[config.mk]
export PLATFORM = asap7
export DESIGN_NAME = time_entry
export DESIGN_NICKNAME = d
export VERILOG_FILES = /design/src/rtl/time_entry.sv
export SDC_FILE = /design/constraint.sdc
export NUM_CORES = 1
export LEC_CHECK = 0
export ABC_CLOCK_PERIOD_IN_PS = 630
export BUFFER_PORTS_ARGS = -buffer_cell BUFx2_ASAP7_75t_R
export CAP_MARGIN = 20
export CORE_MARGIN = 3
export CORE_UTILIZATION = 62
export CORNER = BC
export CTS_CLUSTER_DIAMETER = 30
export DETAILED_ROUTE_END_ITERATION = 8
export PLACE_DENSITY = 0.84
export SLEW_MARGIN = 0
export SYNTH_ARGS = -nofsm -noshare
export SYNTH_HDL_FRONTEND = slang
export SYNTH_SLANG_ARGS = --single-unit
[constraint.sdc]
# times in ps, capacitances in fF
create_clock -name clk -period 630 [get_ports clk]
set_input_delay 31.5 -clock clk [delete_from_list [all_inputs] [get_ports clk]]
set_output_delay 31.5 -clock clk [all_outputs]
set_load 0.5 [all_outputs]
[src/rtl/time_entry.sv]
// Button-driven MM:SS time-entry block: conditions four raw buttons, edits one BCD
// digit at a time under a blinking cursor, and strobes the entered time to the counter.
module time_entry #(
    parameter int DEBOUNCE_CYCLES = 250000,
    parameter int BLINK_HALF      = 12500000
) (
    input  logic       clk,
    input  logic       reset,
    input  logic       btn_sel,
    input  logic       btn_inc,
    input  logic       btn_dec,
    input  logic       btn_load,
    input  logic       run_busy,
    output logic [3:0] min_10,
    output logic [3:0] min_1,
    output logic [3:0] sec_10,
    output logic [3:0] sec_1,
    output logic [1:0] cursor,
    output logic [3:0] blink_mask,
    output logic       load,
    output logic       zero_err
);

    localparam int DBW = $clog2(DEBOUNCE_CYCLES + 1);
    localparam int BKW = $clog2(BLINK_HALF + 1);
    localparam logic [DBW-1:0] DB_LAST = DBW'(DEBOUNCE_CYCLES - 1);
    localparam logic [BKW-1:0] BK_LAST = BKW'(BLINK_HALF - 1);

    localparam int B_SEL  = 0;
    localparam int B_INC  = 1;
    localparam int B_DEC  = 2;
    localparam int B_LOAD = 3;

    typedef enum logic [1:0] {
        EDIT = 2'd0,
        LOAD = 2'd1,
        LOCK = 2'd2
    } state_t;

    state_t state, state_nx;

    logic [3:0]     btn_raw;
    logic [3:0]     sync1, sync2;
    logic [3:0]     stable, stable_d;
    logic [3:0]     evt;
    logic [DBW-1:0] db_cnt [4];

    logic [3:0]     dig [4];
    logic [3:0]     dig_lim;
    logic           all_zero;
    logic           edit_ok;
    logic [1:0]     lock_cnt;
    logic           busy_seen;

    logic [BKW-1:0] blink_cnt;
    logic           phase;

    assign btn_raw = {btn_load, btn_dec, btn_inc, btn_sel};

    // Sync, debounce and edge-detect. The counter only runs while the synced level
    // disagrees with the accepted level, so any bounce back restarts it.
    always_ff @(posedge clk) begin
        if (!reset) begin
            sync1    <= '0;
            sync2    <= '0;
            stable   <= '0;
            stable_d <= '0;
            evt      <= '0;
            // NOTE: this array is four small counters, not a RAM, so it is reset
            // like any other state; a real memory would be left unreset.
            for (int i = 0; i < 4; i++) db_cnt[i] <= '0;
        end else begin
            // NOTE: every register here is assigned with <=, so all of them sample
            // the values from before this edge regardless of statement order.
            sync1    <= btn_raw;
            sync2    <= sync1;
            stable_d <= stable;
            evt      <= stable & ~stable_d;
            for (int i = 0; i < 4; i++) begin
                if (sync2[i] == stable[i]) begin
                    db_cnt[i] <= '0;
                end else if (db_cnt[i] == DB_LAST) begin
                    stable[i] <= sync2[i];
                    db_cnt[i] <= '0;
                end else begin
                    db_cnt[i] <= db_cnt[i] + 1'b1;
                end
            end
        end
    end

    assign all_zero = ((dig[0] | dig[1] | dig[2] | dig[3]) == 4'd0);
    assign edit_ok  = (state == EDIT) && !run_busy;
    assign dig_lim  = cursor[0] ? 4'd5 : 4'd9;

    always_ff @(posedge clk) begin
        if (!reset) state <= EDIT;
        else        state <= state_nx;
    end

    always_comb begin
        // NOTE: defaults first so no path through the case leaves a signal
        // unassigned, which would otherwise infer a latch.
        state_nx = state;
        load     = 1'b0;
        case (state)
            EDIT: begin
                if (edit_ok && evt[B_LOAD] && !all_zero) state_nx = LOAD;
            end
            LOAD: begin
                load     = 1'b1;
                state_nx = LOCK;
            end
            LOCK: begin
                if (!run_busy && (busy_seen || lock_cnt == 2'd3)) state_nx = EDIT;
            end
            default: state_nx = EDIT;
        endcase
    end

    // Digit/cursor editing and LOCK bookkeeping. Load outranks sel, sel outranks
    // inc, inc outranks dec; lower-priority events in the same cycle are dropped.
    always_ff @(posedge clk) begin
        if (!reset) begin
            for (int i = 0; i < 4; i++) dig[i] <= 4'd0;
            cursor    <= 2'd0;
            zero_err  <= 1'b0;
            lock_cnt  <= 2'd0;
            busy_seen <= 1'b0;
        end else begin
            zero_err <= 1'b0;
            if (state == LOCK) begin
                lock_cnt <= lock_cnt + 2'd1;
                if (run_busy) busy_seen <= 1'b1;
            end else begin
                lock_cnt  <= 2'd0;
                busy_seen <= 1'b0;
            end
            if (edit_ok) begin
                if (evt[B_LOAD]) begin
                    zero_err <= all_zero;
                end else if (evt[B_SEL]) begin
                    cursor <= cursor + 2'd1;
                end else if (evt[B_INC]) begin
                    dig[cursor] <= (dig[cursor] >= dig_lim) ? 4'd0 : dig[cursor] + 4'd1;
                end else if (evt[B_DEC]) begin
                    dig[cursor] <= (dig[cursor] == 4'd0 || dig[cursor] > dig_lim)
                                   ? dig_lim : dig[cursor] - 4'd1;
                end
            end
        end
    end

    // Blink phase restarts visible on any edit-type event so the digit never
    // vanishes right after the user touches it.
    always_ff @(posedge clk) begin
        if (!reset) begin
            blink_cnt  <= '0;
            phase      <= 1'b0;
            blink_mask <= 4'd0;
        end else begin
            if (|evt[B_DEC:B_SEL]) begin
                blink_cnt <= '0;
                phase     <= 1'b0;
            end else if (blink_cnt == BK_LAST) begin
                blink_cnt <= '0;
                phase     <= ~phase;
            end else begin
                blink_cnt <= blink_cnt + 1'b1;
            end
            blink_mask <= (state == EDIT && phase) ? (4'b0001 << cursor) : 4'b0000;
        end
    end

    assign sec_1  = dig[0];
    assign sec_10 = dig[1];
    assign min_1  = dig[2];
    assign min_10 = dig[3];

endmodule
==> results of run 1 <==
==> where the power goes <==
| group | leakage (nW) | internal [mW] | switching (mW) |
|---|---|---|---|
| combinational | 36.6 | 0.00588 | 0.00681 |
| clock | 4.42 | 0.193 | 0.137 |
| sequential | 24.2 | 0.354 | 0.00195 |
==> per-layer routing <==
metal,vias up,part of all wire,GRT usage
M1,2430,-,-
M2,3174,0.41,0.118
M3,267,0.50,0.108
M4,20,0.078,0.0230
M5,0,0.010,0.0110
M6,0,0,0
M7,-,0,0
==> state kept, by name, indices dropped and copies added, names as in the netlist, named ones only <==
signal	count
lock_cnt	2
state	2
dig	16
stable	4
evt	4
stable_d	4
phase	1
zero_err	1
sync1	4
busy_seen	1
blink_cnt	24
db_cnt	72
sync2	4
cursor	2
blink_mask	4
==> area by class of cell <==
type | count | area, um2 | area share
flip-flops and latches | 147 | 42.9 | 0.425
inverters | 55 | 2.41 | 0.0239
clock buffers | 25 | 4.36 | 0.0433
clock inverters | 6 | 0.539 | 0.00535
multi-input cells | 459 | 45.2 | 0.448
repair buffers | 39 | 2.84 | 0.0282
well taps | 88 | 2.57 | 0.0255
==> worst register-to-register path, stage delays in order, from the launching register on <==
cell	delay, ps
DFFHQNx1	48
OR5x1	48
OR3x1	38
OR5x1	52
OR3x1	32
OR2x2	21
XOR2x2	24
AND3x2	20
==> synthesized netlist by cell type, drive strengths merged <==
cell type and count:
OR3 45, OA211 16, XOR2 22, AO32 1
OA21 7, DFFHQN 147, AND3 113, OR4 11
OR5 19, AOI221 1, BUF 25, OR2 36
AOI22 2, AND5 6, NOR2 9, NAND2 73
AND4 11, AO21 21, INV 55, XNOR2 6
NOR3 3, AOI21 3, AND2 31, OAI21 23
==> kinds of logic (layout without fill, tap and decap cells) <==
logic type	Yosys count	count (layout)	share of synthesized area
compound gates	74	74	0.0873
flops	147	147	0.464
xor+xnor	28	28	0.0486
simple gates	357	357	0.354
buf+inv	80	125	0.0460
==> how the worst max path moves through the flow <==
stage	cells past startpoint	slack (ps)	endpoint
5_1_grt	7	329	blink_cnt[23]
4_1_cts	7	340	blink_cnt[23]
6_report	7	338	blink_cnt[23]
2_1_floorplan	7	350	db_cnt[1][16]
3_3_place_gp	8	318	dig[2][1]
3_5_place_dp	8	312	dig[2][1]
==> run metrics, run 1 <==
outcome=finished clean; CTS resizes=0; Clock Latency Late Sink=64 ps; syn_area_per_cell=between 0.1 and 0.15 um2; CTS hold repair buffers=9; crit end category=register; Area contributors post-synth=DFFHQNx1 46%, AND3x1 10%, NAND2x1 6.9%, OR3x1 3.9%, XOR2x2 3.8%; total wire length=~1400 um; final instance area=101 um2; Crit Path Class=register to register; Chip Height=18.2 um; routed wl M4=113 um; Final Hold Slack=4.11 ps; sequential area share after synthesis=0.464; DRT Pass-1 Iters=4; synthesized area=92.3 um2; CP top delay family=simple AND/OR/NAND/NOR gates; Fillers=around 670; R2R Path End=blink_cnt[23]; buffers plus inverters on the worst setup path=0; DP Worst Slack=approximately 310 ps; Hold EP=sync1[2]; critical path data required time=681 ps; initial drt markers=222; Fin. Hold Viols=0; LEAKAGE=around 65 nW; initial core utilization=0.639; final non-filler cell total=819; commonest non-fill, non-tap cell in the layout=DFFHQNx1; wire length per cell=1.76 um; CP Launch Type=register; fin worst setup slack=338 ps; worst hold path type=input port to register; Reg-to-Reg Start=blink_cnt[0]; placed cells=779; first-pass GRT wire length=approximately 2400 um; Syn Nets=693; Layout Utilization=0.698; Fin Clk Skew=5.29 ps; pin count of the biggest net entering global routing=46; slowest cell delay on critical path=approximately 52 ps; TritonCTS clock tree=done; setup tns final=0 ps; RSZ-0062 raised after global routing=false; global route total overflow=0; share of layout cells above drive strength 1=0.271; Pwr Total=between 600 and 700 uW; Post-CTS Repair Setup Buffers=0; H-tree lvl count=4; Placed Area=95.2 um2; gr usage total=0.0538; detailed placement HPWL=1050 um; Final min period=292 ps; fmax=approximately 3.4 GHz; Critical-path top delay cell=OR5x1; vias=about 6,000; clock root buffer=BUFx4; IO buf count=30; max cap viols=0; WL M2=597 um; r2r setup slk=~340 ps; Yosys reg bits=147; r2r worst-path depth=7; Pins Over Slew Limit=0; Arrival @ worst endpoint=343 ps; worst-margin pin slew=approximately 120 ps; Post-route DRC=0; Final Cycle Share=0.464; GPL Wtd Cong=0.530; M3 wire len=just over 700 um; Clock Tree Buf Depth=2; worst hold path stage count=4; die area=approximately 330 um2; commonest non-fill, non-tap cells in the layout=147 x DFFHQNx1, 107 x AND3x1, 73 x NAND2x1; biggest area consumer among synthesized cells=DFFHQNx1; Ports=31; startpoint of the worst hold path=btn_dec; area share of the largest cell type after synthesis=0.464; ANT cells=0; warnings from Yosys=1; Worst setup startpoint=blink_cnt[0]; Std-Cell Core Area=144 um2; Die W=18.2 um; Slew HR=0.629; CP cell instances=OR5x1, OR3x1, OR5x1, OR3x1, OR2x2, XOR2x2, AND3x2; post-route ant nets=0; Cell variety after synth=27; clk slew on worst S/H paths=12 ps; NumNets Final=726; pwr dens=between 6000 and 7000 nW/um2; total clock sinks=147; final setup fails=0; synthesis-to-finish area growth=9.18%; vias per cell=7.19; number of global-route vias before repair=5,526; CTS buffer count=17; crit-path max FO=7; Peak VDD IR=0.00208 V; # rows=44; Synth Instances=686
Power figures use the tool's default switching activity.
==> run 2, diff against run 1 <==
--- a/config.mk
+++ b/config.mk
@@ -5,15 +5,15 @@
 export SDC_FILE = /design/constraint.sdc
 export NUM_CORES = 1
 export LEC_CHECK = 0
-export ABC_CLOCK_PERIOD_IN_PS = 630
+export ABC_CLOCK_PERIOD_IN_PS = 280
 export BUFFER_PORTS_ARGS = -buffer_cell BUFx2_ASAP7_75t_R
 export CAP_MARGIN = 20
 export CORE_MARGIN = 3
-export CORE_UTILIZATION = 62
+export CORE_UTILIZATION = 61
 export CORNER = BC
 export CTS_CLUSTER_DIAMETER = 30
 export DETAILED_ROUTE_END_ITERATION = 8
-export PLACE_DENSITY = 0.84
+export PLACE_DENSITY = 0.83
 export SLEW_MARGIN = 0
 export SYNTH_ARGS = -nofsm -noshare
 export SYNTH_HDL_FRONTEND = slang
==> constraint.sdc (replaced) <==
# times in ps, capacitances in fF
create_clock -name clk -period 280 [get_ports clk]
set_input_delay 14 -clock clk [delete_from_list [all_inputs] [get_ports clk]]
set_output_delay 14 -clock clk [all_outputs]
set_load 0.5 [all_outputs]
==> run 2 against run 1 <==
Against the previous run:
- sequential cell count unchanged
- non-clock buffer count up 35
- utilization up 1.7 points
- register-to-register slack worse by 330 ps
- die area up 1.1%
- combinational power rose to 2.8 times the previous value
- worst setup slack worse by 330 ps
- via count up 3.6%
- first-iteration DRC count up 5.4%
- cell area up 3.4%
- power up 140%
- critical path depth unchanged
- critical endpoint is now db_cnt[3][16]
- largest cell class unchanged
==> run metrics, run 2 (synthesis results as in run 1) <==
outcome=finished clean (unchanged); routed wl M4=108 um (was 113 um); Fillers=671 (unchanged); global route total overflow=0 (unchanged); Fin. Hold Viols=0 (unchanged); vias per cell=7.15 (was 7.19); Slew HR=0.715 (was 0.629); worst hold path type=input port to register (unchanged); Std-Cell Core Area=146 um2 (was 144 um2); pin count of the biggest net entering global routing=45 (was 46); critical path data required time=333 ps (was 681 ps); Chip Height=18.3 um (was 18.2 um); Post-route DRC=0 (unchanged); Fin Clk Skew=4.09 ps (was 5.29 ps); detailed placement HPWL=1070 um (was 1050 um); IO buf count=30 (unchanged); Multi-input gate area=45.2 um2 (unchanged); Biggest register=db_cnt (unchanged); crit end category=register (unchanged); Clk pwr share=0.494 (was 0.472); number of global-route vias before repair=5,666 (was 5,526); share of layout cells above drive strength 1=0.304 (was 0.271); CTS buffer count=17 (unchanged); WL M2=608 um (was 597 um); commonest non-fill, non-tap cells in the layout=147 x DFFHQNx1, 107 x AND3x1, 73 x NAND2x1 (unchanged); commonest non-fill, non-tap cell in the layout=DFFHQNx1 (unchanged); crit-path max FO=5 (was 7); Int Pwr=1.32 mW (was 553 uW); Die W=18.3 um (was 18.2 um); post-route ant nets=0 (unchanged); initial core utilization=0.634 (was 0.639); CP Launch Type=register (unchanged); TritonCTS clock tree=done (unchanged); CP cell instances=OR5x1, OR5x1, OR3x1, OR3x1, OR3x2, XOR2x2, AND2x2 (was OR5x1, OR3x1, OR5x1, OR3x1, OR2x2, XOR2x2, AND3x2); Critical Path End=db_cnt[3][16] (was blink_cnt[23]); max cap viols=0 (unchanged); Reg-to-Reg Start=db_cnt[3][2] (was blink_cnt[0]); Final Hold Slack=11.7 ps (was 4.11 ps); Worst setup startpoint=db_cnt[3][2] (was blink_cnt[0]); H-tree lvl count=4 (unchanged); r2r worst-path depth=7 (unchanged); Crit Path Class=register to register (unchanged); total wire length=1520 um (was 1440 um); CTS resizes=0 (unchanged); # rows=44 (unchanged); Clock Tree Buf Depth=2 (unchanged); final setup fails=0 (unchanged); Pins Over Slew Limit=0 (unchanged); Storage cell area=42.9 um2 (unchanged); worst-margin pin slew=91.1 ps (was 119 ps); Peak VDD IR=0.00533 V (was 0.00208 V); RSZ-0062 raised after global routing=false (unchanged); setup tns final=0 ps (unchanged); die area=335 um2 (was 331 um2); Clock Latency Late Sink=62 ps (was 64 ps); Final min period=268 ps (was 292 ps); max FFs per register=72 (unchanged); Logic pwr share=0.021 (was 0.018); gr usage total=0.0543 (was 0.0538); Ports=31 (unchanged); R2R Path End=db_cnt[3][16] (was blink_cnt[23]); vias=6,105 (was 5,891); clk slew on worst S/H paths=11 ps (was 12 ps); Critical-path top delay cell=OR5x1 (unchanged); switching pwr=330 uW (was 146 uW); clock root buffer=BUFx4 (unchanged); ANT cells=0 (unchanged); Sw Ratio=0.200 (was 0.208); slowest cell delay on critical path=44 ps (was 52 ps); Final Cycle Share=0.956 (was 0.464); GPL Wtd Cong=0.548 (was 0.530); r2r setup slk=12 ps (was 338 ps); Post-CTS Repair Setup Buffers=0 (unchanged); NumNets Final=761 (was 726); wire length per cell=1.78 um (was 1.76 um); Arrival @ worst endpoint=320 ps (was 343 ps); first-pass GRT wire length=2490 um (was 2420 um); DRT Pass-1 Iters=3 (was 4); pwr dens=15,900 nW/um2 (was 6930 nW/um2); Regs by FF count=db_cnt: 72 flops, blink_cnt: 24 flops, dig: 16 flops (unchanged); sequential power share=0.485 (was 0.510); initial drt markers=234 (was 222); fmax=3.74 GHz (was 3.42 GHz); M3 wire len=767 um (was 717 um); LEAKAGE=69.6 nW (was 65.2 nW); synthesis-to-finish area growth=12.9% (was 9.18%); total clock sinks=147 (unchanged)
-- run 2: power by group through the flow --
stage                     logic (mW)  registers, mW  clock network [mW]
after floorplan               0.0235          0.826                   0
after global placement        0.0281          0.825                   0
after detailed placement      0.0286          0.826                   0
after CTS                     0.0352          0.802               0.821
after global routing          0.0370          0.801               0.849
final                         0.0353          0.801               0.816
-- run 2: metal layers --
| layer | vias to the layer above | global-route usage | part of all wire |
|---|---|---|---|
| M5 | 0 | 0.0193 | 0.021 |
| M4 | 32 | 0.0159 | 0.071 |
| M1 | 2500 | - | - |
| M2 | 3275 | 0.117 | 0.40 |
| M7 | - | 0 | 0 |
| M6 | 0 | 0 | 0 |
| M3 | 298 | 0.111 | 0.51 |
-- run 2: worst min path at each step --
stage	from	end	slack [ps]	depth (start not counted)
finish	btn_sel	sync1[0]	12	6
global route	btn_sel	sync1[0]	9	6
CTS	btn_load	sync1[3]	9	6
detailed placement	btn_inc	sync1[1]	28	2
global placement	btn_load	sync1[3]	28	2
floorplan	btn_sel	sync1[0]	16	1
-- run 2: worst max-delay path, delay by kind of cell (launching register included) --
| family | cells | cell delay [ps] |
|---|---|---|
| simple gates | 6 | 189 |
| xor+xnor | 1 | 26 |
| flops | 1 | 43 |
-- run 2: area by class of cell --
class                   count  area share
inverters                  55      0.0231
clock buffers              26      0.0483
multi-input cells         459       0.434
flip-flops and latches    147       0.411
clock inverters             5     0.00406
repair buffers             74      0.0548
well taps                  88      0.0246
-- run 2: what timing repair did --
action / in CTS / in global routing
hold buffers: 22 / 0
setup endpoints to repair: 0 / 0
hold endpoints to repair: 14 / 0
-- run 2: through the flow --
stage | setup slack, ps | cells | util | power [mW] | instance area [um2]
2_1_floorplan | 0.134 | 686 | - | 0.849 | 92.3
3_3_place_gp | 13.4 | 801 | 0.667 | 0.854 | 97.1
3_5_place_dp | 9.28 | 801 | 0.667 | 0.854 | 97.1
4_1_cts | 11.8 | 854 | 0.716 | 1.66 | 104
5_1_grt | 4.76 | 854 | 0.716 | 1.69 | 104
6_report | 12.4 | 854 | 0.716 | 1.65 | 104
==> run 3, diff against run 2 <==
--- a/config.mk
+++ b/config.mk
@@ -5,15 +5,16 @@
 export SDC_FILE = /design/constraint.sdc
 export NUM_CORES = 1
 export LEC_CHECK = 0
+export ABC_AREA = 1
 export ABC_CLOCK_PERIOD_IN_PS = 280
 export BUFFER_PORTS_ARGS = -buffer_cell BUFx2_ASAP7_75t_R
 export CAP_MARGIN = 20
 export CORE_MARGIN = 3
-export CORE_UTILIZATION = 61
+export CORE_UTILIZATION = 62
 export CORNER = BC
 export CTS_CLUSTER_DIAMETER = 30
 export DETAILED_ROUTE_END_ITERATION = 8
-export PLACE_DENSITY = 0.83
+export PLACE_DENSITY = 0.84
 export SLEW_MARGIN = 0
 export SYNTH_ARGS = -nofsm -noshare
 export SYNTH_HDL_FRONTEND = slang
==> run 3 against run 2 <==
Against the previous run:
- combinational power rose by 60%
- clock power shrank 11%
- sequential share of layout area shrank 2.6 points
- die area increased by 5.5%
- synthesized area is 10% higher
==> run metrics, run 3 <==
Post-route DRC=0 (unchanged); wire length per cell=1.63 um (was 1.78 um); clk slew on worst S/H paths=11 ps (about the same); synthesized area=102 um2 (was 92.3 um2); Final min period=235 ps (was 268 ps); Multi-input gate area=50.6 um2 (was 45.2 um2); Critical-path top delay cell=DFFHQNx1 (was OR5x1); Fillers=749 (was 671); DRT Pass-1 Iters=4 (was 3); TritonCTS clock tree=done (unchanged); Yosys reg bits=147 (unchanged); H-tree lvl count=4 (unchanged); Storage cell area=42.9 um2 (unchanged); Final Hold Slack=4.92 ps (was 11.7 ps); placed cells=930 (was 801); pwr dens=14,300 nW/um2 (was 15,900 nW/um2); Peak VDD IR=0.00522 V (was 0.00533 V); crit-path max FO=5 (unchanged); Biggest register=db_cnt (unchanged); area share of the largest cell type after synthesis=0.422 (was 0.464); Main synth FF type=DFFHQNx1 (unchanged); slowest cell delay on critical path=60 ps (was 44 ps); sequential area share after synthesis=0.422 (was 0.464); vias=6,384 (was 6,105); gr usage total=0.0571 (was 0.0543); Synth Instances=820 (was 686); syn_area_per_cell=0.124 um2 (was 0.135 um2); final setup fails=0 (unchanged); Area contributors post-synth=DFFHQNx1 42%, NAND2x1 8.4%, AND3x1 8.0%, NOR2x1 7.1%, INVx1 5.6% (was DFFHQNx1 46%, AND3x1 10%, NAND2x1 6.9%, OR3x1 3.9%, XOR2x2 3.8%); total clock sinks=147 (unchanged); Slew HR=0.714 (was 0.715); detailed placement HPWL=1190 um (was 1070 um); commonest non-fill, non-tap cells in the layout=147 x DFFHQNx1, 131 x INVx1, 97 x NAND2x1 (was 147 x DFFHQNx1, 107 x AND3x1, 73 x NAND2x1); final non-filler cell total=978 (was 854); fraction of registers with async set/reset=0 (unchanged); Pwr Total=1.60 mW (was 1.65 mW); Crit Path Class=register to register (unchanged); Arrival @ worst endpoint=284 ps (was 320 ps); worst-margin pin slew=91.6 ps (was 91.1 ps); Chip Height=18.8 um (was 18.3 um); post-route ant nets=0 (unchanged); Regs by FF count=db_cnt: 72 flops, blink_cnt: 24 flops, dig: 16 flops (unchanged); pin count of the biggest net entering global routing=22 (was 45); max cap viols=0 (unchanged); setup tns final=0 ps (unchanged); global route total overflow=0 (unchanged); CTS resizes=0 (unchanged); max FFs per register=72 (unchanged); IO buf count=30 (unchanged); top-count cell post-synth=DFFHQNx1 (unchanged); GPL Wtd Cong=0.540 (was 0.548); Ports=31 (unchanged); CTS buffer count=17 (unchanged); commonest non-fill, non-tap cell in the layout=DFFHQNx1 (unchanged); Std-Cell Core Area=158 um2 (was 146 um2); Final Cycle Share=0.841 (was 0.956); Syn Nets=827 (was 693); Cell variety after synth=38 (was 27); RSZ-0062 raised after global routing=false (unchanged); Pins Over Slew Limit=0 (unchanged); initial core utilization=0.642 (was 0.634); die area=353 um2 (was 335 um2); Top cell by count, worst path=NOR2x2; Fin. Hold Viols=0 (unchanged); Clock Tree Buf Depth=2 (unchanged); clock root buffer=BUFx4 (unchanged); warnings from Yosys=1 (unchanged); first-pass GRT wire length=2740 um (was 2490 um); CP cell instances=INVx3, OAI21x1, NOR2x2, NOR2x2, NOR2x2, NAND2x2, NOR2x1, INVx2, NAND2x2, NOR2x1, AOI21x1, OAI21x1 (was OR5x1, OR5x1, OR3x1, OR3x1, OR3x2, XOR2x2, AND2x2); initial drt markers=122 (was 234); crit end category=register (unchanged); critical path data required time=329 ps (was 333 ps); fmax=4.25 GHz (was 3.74 GHz); CP Launch Type=register (unchanged); top cells by count, synth=147 x DFFHQNx1, 131 x INVx1, 97 x NAND2x1, 93 x AND3x1, 82 x NOR2x1 (was 147 x DFFHQNx1, 107 x AND3x1, 73 x NAND2x1, 55 x INVx1, 41 x OR3x1); buffers plus inverters on the worst setup path=2 (was 0); share of layout cells above drive strength 1=0.222 (was 0.304); outcome=finished clean (unchanged); NumNets Final=883 (was 761); Die W=18.8 um (was 18.3 um); CP top delay family=simple AND/OR/NAND/NOR gates (unchanged); Fin Clk Skew=3.79 ps (was 4.09 ps); # rows=46 (was 44); Clock Latency Late Sink=62 ps (about the same); worst hold path type=input port to register (unchanged); LEAKAGE=69.6 nW (about the same); vias per cell=6.53 (was 7.15); number of global-route vias before repair=6,238 (was 5,666); total wire length=1590 um (was 1520 um); synthesis-to-finish area growth=9.63% (was 12.9%); ANT cells=0 (unchanged); biggest area consumer among synthesized cells=DFFHQNx1 (unchanged)
==> run 3: cell types whose count changed after synthesis, moves of 14 or more <==
cell	change
OR2x2	-31
OR3x1	-40
OA211x2	-14
OAI21x1	+14
NAND2x1	+24
NOR2x2	+18
INVx1	+76
AOI21x1	+22
AND3x1	-14
NOR2x1	+73
XOR2x2	-18
==> run 3: final cells by class <==
class,instances,share of cell area
Multi-Input combinational cell,514,0.454
Sequential cell,147,0.385
Inverter,142,0.0584
Clock buffer,27,0.0406
Timing Repair Buffer,54,0.0360
Tap cell,92,0.0241
Clock inverter,2,0.00170
==> run 3: per-stage QoR <==
step	setup WS [ps]	instance area, um2	util
floorplan	66.3	102	-
detailed placement	48.8	105	0.665
global route	36.3	111	0.704
global placement	54.9	105	0.665
finish	44.5	111	0.704
CTS	47.1	111	0.704
==> run 3: timing repair <==
| action | 4_1_cts | 5_1_grt |
|---|---|---|
| endpoints found under the hold margin | 18 | 0 |
| hold buffers | 19 | 0 |
| setup buffers | 0 | 0 |
==> run 3: routing by layer <==
metal	global-route usage	wire length, um	vias up
M5	0.0112	25	0
M4	0.0224	104	36
M2	0.121	637	3410
M7	0	0	-
M3	0.121	822	209
M6	0	0	0
M1	-	-	2729
==> run 3: worst paths after layout <==
check        depth (start not counted)  startpoint        end  slack (ps)
max                                 12    register  dig[0][1]          45
min                                  5    run_busy  busy_seen           5
max reg2reg                         12    register  dig[0][1]          45
min reg2reg                          1    sync1[3]   sync2[3]          30
==> run 3: worst register-to-register path, stage by stage (launching register included) <==
cell	delay, ps
DFFHQNx1	60
INVx3	18
OAI21x1	12
NOR2x2	14
NOR2x2	13
NOR2x2	17
NAND2x2	16
NOR2x1	15
INVx2	10
NAND2x2	8
NOR2x1	10
AOI21x1	19
OAI21x1	13
==> run 3: power breakdown <==
part           internal (mW)  total (mW)  switching (mW)
registers              0.808       0.815         0.00774
logic                 0.0260      0.0564          0.0304
clock network          0.430       0.724           0.294
total                   1.26        1.60           0.332
==> run 3: cells by family after synthesis <==
group,synth area share
AOI/OAI and AO/OA,0.122
xor gates and xnor gates,0.00631
buffers and inverters,0.0799
DFF,0.422
and+or+nand+nor,0.370
